<file path="config.mk">
export PLATFORM = ihp-sg13g2
export DESIGN_NAME = spi_master_flat
export DESIGN_NICKNAME = d
export VERILOG_FILES = /design/src/rtl/spi_master_if.sv /design/src/rtl/spi_master.sv /design/src/flat_wrapper.sv
export SDC_FILE = /design/constraint.sdc
export NUM_CORES = 1
export LEC_CHECK = 0
export ABC_AREA = 1
export BUFFER_PORTS_ARGS = -buffer_cell sg13g2_buf_2
export CAP_MARGIN = 20
export CORE_MARGIN = 22
export CORE_UTILIZATION = 58
export DETAILED_ROUTE_END_ITERATION = 16
export GPL_ROUTABILITY_DRIVEN = 0
export GPL_TIMING_DRIVEN = 0
export PLACE_DENSITY = 0.82
export SLEW_MARGIN = 20
export SYNTH_ARGS = -nofsm -noshare
export SYNTH_HDL_FRONTEND = slang
export SYNTH_SLANG_ARGS = --single-unit
</file>
<file path="constraint.sdc">
create_clock -name clk -period 1.8 [get_ports clk]
set_input_delay 0 -clock clk [delete_from_list [all_inputs] [get_ports clk]]
set_output_delay 0 -clock clk [all_outputs]
set_load 0.005 [all_outputs]
</file>
<file path="src/rtl/spi_master_if.sv">
// Host handshake and SPI pin bundle for spi_master.
interface spi_master_if;
  logic       start;
  logic [7:0] cmd;
  logic [7:0] wdata;
  logic       busy;
  logic       done;
  logic [7:0] rdata;
  logic       sclk;
  logic       cs_n;
  logic       mosi;
  logic       miso;

  modport master (
    input  start, cmd, wdata, miso,
    output busy, done, rdata, sclk, cs_n, mosi
  );

  modport slave (
    output start, cmd, wdata, miso,
    input  busy, done, rdata, sclk, cs_n, mosi
  );
endinterface

</file>
<file path="src/rtl/spi_master.sv">
// Mode-0 SPI master running one command byte + data byte transaction per start.
// Every bit (including the last) spends CLK_DIV cycles with sclk high and
// CLK_DIV cycles with sclk low, so chip select stays low for 34*CLK_DIV cycles:
// SETUP + 16 full bits + HOLD. After the final high phase the master takes one
// more low phase (shift register already empty, so mosi is 0), with the bit
// counter pinned at 15, before the HOLD phase.
module spi_master #(
  parameter int unsigned CLK_DIV = 4
) (
  input  logic         clk,
  input  logic         rst_n,
  spi_master_if.master bus
);

  localparam int unsigned PHASE_W = 8;
  localparam int unsigned BIT_W   = 4;
  localparam int unsigned SHIFT_W = 16;
  localparam int unsigned BYTE_W  = 8;

  localparam logic [PHASE_W-1:0] PHASE_LAST = PHASE_W'(CLK_DIV - 1);
  localparam logic [BIT_W-1:0]   BIT_LAST   = '1;

  typedef enum logic [2:0] {
    IDLE,
    SETUP,
    HIGH,
    LOW,
    HOLD,
    GAP
  } state_t;

  state_t              state_q, state_d;
  logic [PHASE_W-1:0]  phase_q, phase_d;
  logic [BIT_W-1:0]    bit_q, bit_d;
  logic                tail_q, tail_d;
  logic                rd_q, rd_d;
  logic [SHIFT_W-1:0]  shift_q, shift_d;
  logic [BYTE_W-1:0]   rshift_q, rshift_d;
  logic [BYTE_W-1:0]   rdata_q, rdata_d;
  logic                sclk_q, sclk_d;
  logic                cs_n_q, cs_n_d;
  logic                mosi_q, mosi_d;
  logic                busy_q, busy_d;
  logic                done_q, done_d;
  logic                phase_done;

  assign phase_done = (phase_q == '0);

  // State, datapath and output registers with synchronous reset.
  always_ff @(posedge clk) begin
    if (!rst_n) begin
      state_q  <= IDLE;
      phase_q  <= '0;
      bit_q    <= '0;
      tail_q   <= 1'b0;
      rd_q     <= 1'b0;
      shift_q  <= '0;
      rshift_q <= '0;
      rdata_q  <= '0;
      sclk_q   <= 1'b0;
      cs_n_q   <= 1'b1;
      mosi_q   <= 1'b0;
      busy_q   <= 1'b0;
      done_q   <= 1'b0;
    end else begin
      state_q  <= state_d;
      phase_q  <= phase_d;
      bit_q    <= bit_d;
      tail_q   <= tail_d;
      rd_q     <= rd_d;
      shift_q  <= shift_d;
      rshift_q <= rshift_d;
      rdata_q  <= rdata_d;
      sclk_q   <= sclk_d;
      cs_n_q   <= cs_n_d;
      mosi_q   <= mosi_d;
      busy_q   <= busy_d;
      done_q   <= done_d;
    end
  end

  // Next-state logic; outputs are computed one cycle ahead and registered.
  always_comb begin
    state_d  = state_q;
    phase_d  = phase_done ? PHASE_LAST : phase_q - PHASE_W'(1);
    bit_d    = bit_q;
    tail_d   = tail_q;
    rd_d     = rd_q;
    shift_d  = shift_q;
    rshift_d = rshift_q;
    rdata_d  = rdata_q;
    sclk_d   = sclk_q;
    cs_n_d   = cs_n_q;
    mosi_d   = mosi_q;
    busy_d   = busy_q;
    done_d   = 1'b0;

    unique case (state_q)
      IDLE: begin
        phase_d = PHASE_LAST;
        if (bus.start) begin
          state_d  = SETUP;
          rd_d     = bus.cmd[7];
          shift_d  = {bus.cmd, (bus.cmd[7] ? 8'h00 : bus.wdata)};
          bit_d    = '0;
          tail_d   = 1'b0;
          rshift_d = '0;
          cs_n_d   = 1'b0;
          mosi_d   = bus.cmd[7];
          busy_d   = 1'b1;
        end
      end
      SETUP: begin
        if (phase_done) begin
          state_d = HIGH;
          sclk_d  = 1'b1;
        end
      end
      HIGH: begin
        if (phase_done) begin
          state_d = LOW;
          sclk_d  = 1'b0;
          shift_d = shift_q << 1;
          mosi_d  = shift_q[SHIFT_W-2];
          if (bit_q == BIT_LAST) begin
            tail_d = 1'b1;
          end else begin
            bit_d = bit_q + BIT_W'(1);
          end
        end
      end
      LOW: begin
        if (phase_done) begin
          if (tail_q) begin
            state_d = HOLD;
            mosi_d  = 1'b0;
          end else begin
            state_d = HIGH;
            sclk_d  = 1'b1;
          end
        end
      end
      HOLD: begin
        if (phase_done) begin
          state_d = GAP;
          cs_n_d  = 1'b1;
          done_d  = 1'b1;
          if (rd_q) begin
            rdata_d = rshift_q;
          end
        end
      end
      GAP: begin
        if (phase_done) begin
          state_d = IDLE;
          busy_d  = 1'b0;
        end
      end
      default: begin
        state_d = IDLE;
      end
    endcase

    // Read data bits 8..15 are captured on the edge that raises sclk.
    if (state_d == HIGH && state_q != HIGH && rd_q && bit_q[3]) begin
      rshift_d[bit_q[2:0]] = bus.miso;
    end
  end

  assign bus.sclk  = sclk_q;
  assign bus.cs_n  = cs_n_q;
  assign bus.mosi  = mosi_q;
  assign bus.busy  = busy_q;
  assign bus.done  = done_q;
  assign bus.rdata = rdata_q;

endmodule

</file>
<file path="src/flat_wrapper.sv">
// flat-port wrapper written by rule: the top's interface ports become plain ports
module spi_master_flat 
#(
  parameter int unsigned CLK_DIV = 4
)
  (clk, rst_n, bus_start, bus_cmd, bus_wdata, bus_miso, bus_busy, bus_done, bus_rdata, bus_sclk, bus_cs_n, bus_mosi);
  spi_master_if bus_i ();
  input  logic clk;
  input  logic rst_n;
  input wire logic [$bits(bus_i.start)-1:0] bus_start;
  input wire logic [$bits(bus_i.cmd)-1:0] bus_cmd;
  input wire logic [$bits(bus_i.wdata)-1:0] bus_wdata;
  input wire logic [$bits(bus_i.miso)-1:0] bus_miso;
  output wire logic [$bits(bus_i.busy)-1:0] bus_busy;
  output wire logic [$bits(bus_i.done)-1:0] bus_done;
  output wire logic [$bits(bus_i.rdata)-1:0] bus_rdata;
  output wire logic [$bits(bus_i.sclk)-1:0] bus_sclk;
  output wire logic [$bits(bus_i.cs_n)-1:0] bus_cs_n;
  output wire logic [$bits(bus_i.mosi)-1:0] bus_mosi;
  assign bus_i.start = bus_start;
  assign bus_i.cmd = bus_cmd;
  assign bus_i.wdata = bus_wdata;
  assign bus_i.miso = bus_miso;
  assign bus_busy = bus_i.busy;
  assign bus_done = bus_i.done;
  assign bus_rdata = bus_i.rdata;
  assign bus_sclk = bus_i.sclk;
  assign bus_cs_n = bus_i.cs_n;
  assign bus_mosi = bus_i.mosi;
  spi_master #(.CLK_DIV(CLK_DIV)) u_core (.clk(clk), .rst_n(rst_n), .bus(bus_i));
endmodule
</file>
Yosys cells after proc, flatten, opt, wreduce, memory -nomap -nowiden
Cells that the tools add are included.
Cells by class
  add/sub/neg operators: 2
  bitwise logic cells: 1
  order comparisons: 2
  reductions and logical operators: 22
  multiplexer cells: 42
  eq/ne operators: 18
Operators by type and width (count)
  $mux W8: 4
  $mux W15: 2
  $pmux W15 S2: 1
  $mux W3: 7
  $pmux W3 S6: 1
  $mux W1: 14
  $ne A2 B1 Y1 const B: 7
  $mux W4: 3
  $reduce_and A3 Y1: 4
  $reduce_and A5 Y1: 2
  $eq A3 B2 Y1 const B: 3
  $bwmux W8: 1
  $logic_not A8 Y1: 1
  $pmux W4 S2: 1
  $reduce_and A4 Y1: 2
  $sub A8 B1 Y8 const B: 1
  $eq A3 B3 Y1 const B: 2
  $ne A2 B2 Y1 const B: 3
  $pmux W1 S2: 3
  $pmux W1 S3: 2
  $reduce_bool A2 Y1: 3
  $reduce_bool A3 Y1: 2
  $add A4 B1 Y4 const B: 1
  $eq A4 B4 Y1 const B: 1
  other kinds (11): 16
Storage, ports and cells
  logic and storage cells: 101
  register bits after elaboration: 53

Logic depth before layout (Yosys ltp)
  word-level depth: 8
  mapped depth: 12

Worst setup path before layout
Ideal clock, no wire load.
  path kind: flip-flop to flip-flop
  from: register u_core.phase_q[1]
  to: register u_core.rshift_q[5]
  clock period less this slack: 1.265 ns
  path slack: 0.535 ns
  library setup time: 0.119 ns
  stages on the path, launching flop included: 12
  data arrival time: 1.146 ns
  cell sequence: dfrbpq_1 -> nor2_2 -> nand2_2 -> nor3_2 -> a21oi_2 -> nand2_2 -> nand2_2 -> nor2_2 -> buf_8 -> nand3_1 -> nand2_1 -> nor2b_2
On the way
  longest elaborated chain between the ends: 8
RTL lines
  from (decl): line spi_master.sv:33  | logic [PHASE_W-1:0] phase_q, phase_d;
  from (signal assigned): line spi_master.sv:67  | phase_q <= phase_d;
  $logic_not A8 Y1 (*): line spi_master.sv:47  | assign phase_done = (phase_q == '0);
  $mux W3 (on tied branches)
  $pmux W3 S6 (*): line spi_master.sv:98  | unique case (state_q)
  $eq A3 B2 Y1 (*): line spi_master.sv:165  | if (state_d == HIGH && state_q != HIGH && rd_q && bit_q[3]) begin
  $logic_and A1 B1 Y1 (*) (3 in series): line spi_master.sv:165
  $mux W8 (*): line spi_master.sv:165
  to (signal assigned): line spi_master.sv:72  | rshift_q <= rshift_d;
  to (decl): line spi_master.sv:38  | logic [BYTE_W-1:0] rshift_q, rshift_d;
Every way passes the cells marked *; elsewhere a longest branch is shown, timed or not.
A chain may end at the register's enable or synchronous reset.

Final worst setup path
  from: register u_core.phase_q[0]
  to: register u_core.rshift_q[5]
Same word-level chain as after synthesis.

==> qor.txt <==
Status: complete, no violations
Overall Power: 2.59 mW
CTS tree: done
Pins Over Slew Limit: 0
Max-fanout violation count: 0
Initial antenna violation count: 0
Hold Path Stages: 3
Pre-CTS setup slack: 0.142 ns
Gr ovfl total: 0
Synthesized flop and latch total: 53
Synthesized area: 4880 sq um
Initial core utilization: 58.9%
Chip Height: 136 um
TritonCTS Buffers: 9
Vias in the first global route: 2341
Post-Syn Instances: 319
Dpl cell area: 5650 sq um
# Taps: 0
Fmax: 610 MHz
Hold Crit Class: input pin to flop
CP endpoint kind: flop
Rows: 24
Most used cells in the layout excluding fill and tap cells: a21oi_1 (56), dfrbpq_1 (53), tiehi (53), nand2_1 (42), inv_1 (36)
Avg Inst Size Synth: 15.3 sq um
Final setup viols: 0
Detailed-route vias per instance: 5.55
Initial DRC Count: 146
First drt pass iteration count: 4
Fin worst setup slack: 0.159 ns
PwrDens: 432 nW/um^2
Metal3 routed WL: 3610 um
Max FO, Critical Path: 8
Cell variety after synth: 28
DR vias: 2469
Nets: 464
Leak pwr: 170 nW
I/O pin count: 33
Max clock buf depth: 2
Clock slew at the register clock pins of the worst setup and hold paths: 0.05 ns
Syn. warnings: 1
Final worst path period share: 91.1%
Worst-skew pair later-pin latency: 0.23 ns
DP HPWL: 7220 um
Sink Count: 53
Worst rel slew slack: 91.4%
Slew @ Worst Pin: 0.216 ns
Final Cell Area: 6000 sq um
CORE AREA: 8270 sq um
# diodes: 0
Metal4 wire length: 610 um
GR Util All Layers: 7.04%
H-Tree Depth: 3
DR WL/cell: 20.8 um
Final WL: 9230 um
Fin. Hold Viols: 0
Seq/Total Area, Yosys: 53.3%
Final Critical Period: 1.64 ns
I/O Buffers: 31
RSZ-0062 raised after global routing: false
Leading cell type in the layout, fill and taps excluded: a21oi_1
Area grow syn2layout: 23.1%
DRC: 0
Layout Utilization: 72.5%
Final setup skew: 0.00516 ns
Reg2reg path depth: 12
Pin count of the biggest net entering global routing: 9
CP Launch Type: flop
Top sig layer: Metal5
Reg2Reg Setup Slack: 0.16 ns
Setup_tns: 0 ns
Full die area: 18400 sq um
First-pass GRT wire length: 14300 um
Max Cap Viol: 0
Post-route ant nets: 0
Critical Path AT: 1.75 ns
Ratio of cells with drive above 1 in the final layout: 13.0%
Maximum vdd drop: 4200 uV
Worst EP required: 1.91 ns
Kind of critical path: flop to flop
Metal2 wire length: 5010 um
Clock root cell: buf_4
Die width: 136 um
==> synthesized netlist by cell type <==
master | instances | area, sq um
nand3b_1 | 1 | 12.7
and2_1 | 1 | 9.07
nor3_2 | 3 | 49.0
nand3_1 | 13 | 118
nand4_1 | 7 | 76.2
nor2_1 | 20 | 145
and3_1 | 7 | 88.9
buf_8 | 1 | 23.6
nor2b_2 | 1 | 12.7
a21oi_2 | 1 | 14.5
inv_1 | 33 | 180
o21ai_1 | 31 | 281
buf_2 | 3 | 27.2
dfrbpq_1 | 53 | 2600
nor2_2 | 4 | 43.5
nand2_2 | 4 | 43.5
a22oi_1 | 1 | 10.8
nor3_1 | 6 | 54.4
nand2_1 | 42 | 305
tiehi | 1 | 7.26
a21oi_1 | 56 | 508
buf_1 | 11 | 79.8
nand2b_1 | 1 | 9.07
xnor2_1 | 1 | 14.5
xor2_1 | 1 | 14.5
nor2b_1 | 14 | 127
a21o_1 | 1 | 12.7
nor4_1 | 1 | 10.9
==> where the power goes <==
group          switching [mW]  internal (mW)
combinational           0.242          0.151
sequential             0.0385           1.72
clock                   0.248          0.190
==> stage by stage <==
stage                     hold WS (ns)  cells
after floorplan                  0.118    371
after global placement           0.201    402
after detailed placement         0.205    418
after CTS                     0.000994    440
after global routing            0.0173    445
final                          0.00736    445
==> area by class of cell <==
type	count	area [sq um]
Fill cell	399	2270
Clock buffer	9	131
Buffer	15	131
Tie cell	53	385
Clock inverter	3	16.3
Multi-Input combinational cell	217	1960
Timing Repair Buffer	62	597
Inverter	33	180
Sequential cell	53	2600
==> state kept, by name (all words and copies together) (netlist names) <==
signal and flops:
u_core.bit_q 4, u_core.bus.busy 1, u_core.bus.cs_n 1, u_core.bus.done 1, u_core.bus.mosi 1, u_core.bus.rdata 8, u_core.bus.sclk 1, u_core.phase_q 8
u_core.rd_q 1, u_core.rshift_q 8, u_core.shift_q 15, u_core.state_q 3, u_core.tail_q 1
==> cell families (layout without fill, tap and decap cells) <==
group,count (synthesis),count (layout),share of synthesized area (%)
XOR/XNOR,2,2,0.595
AND/OR/NAND/NOR,125,125,22.7
buffers and inverters,48,122,6.36
AO/OA/AOI/OAI,90,90,17.0
other,1,53,0.149
flip-flops,53,53,53.3
==> worst paths after layout <==
| kind | to | start |
|---|---|---|
| setup / recovery | u_core.rshift_q[5] | u_core.phase_q[0] |
| hold / removal | u_core.tail_q | rst_n |
| setup reg to reg | u_core.rshift_q[5] | u_core.phase_q[0] |
| hold reg to reg | u_core.bus.rdata[5] | u_core.rshift_q[5] |
==> routing by layer <==
metal	global-route usage, %	vias up
Metal1	-	1309
Metal2	19.8	1053
Metal3	9.73	105
Metal4	0	2
Metal5	0	-
==> worst max-delay path: stages, from the launching register on <==
cell,delay (ns)
dfrbpq_1,0.21
nor2_2,0.09
nand2_2,0.11
nor3_2,0.22
a21oi_2,0.12
nand2_2,0.04
nand2_2,0.05
nor2_2,0.16
buf_8,0.12
buf_1,0.15
nand3_1,0.10
nand2_1,0.05
nor2b_2,0.10
==> timing repair <==
| item | 4_1_cts | 5_1_grt |
|---|---|---|
| hold buffers | 10 | 0 |
| setup buffers | 0 | 5 |
| endpoints found under the hold margin | 10 | 0 |
| setup endpoints to repair | 0 | 2 |
| gates resized for setup | 0 | 1 |
(Power assumes the default switching activity.)
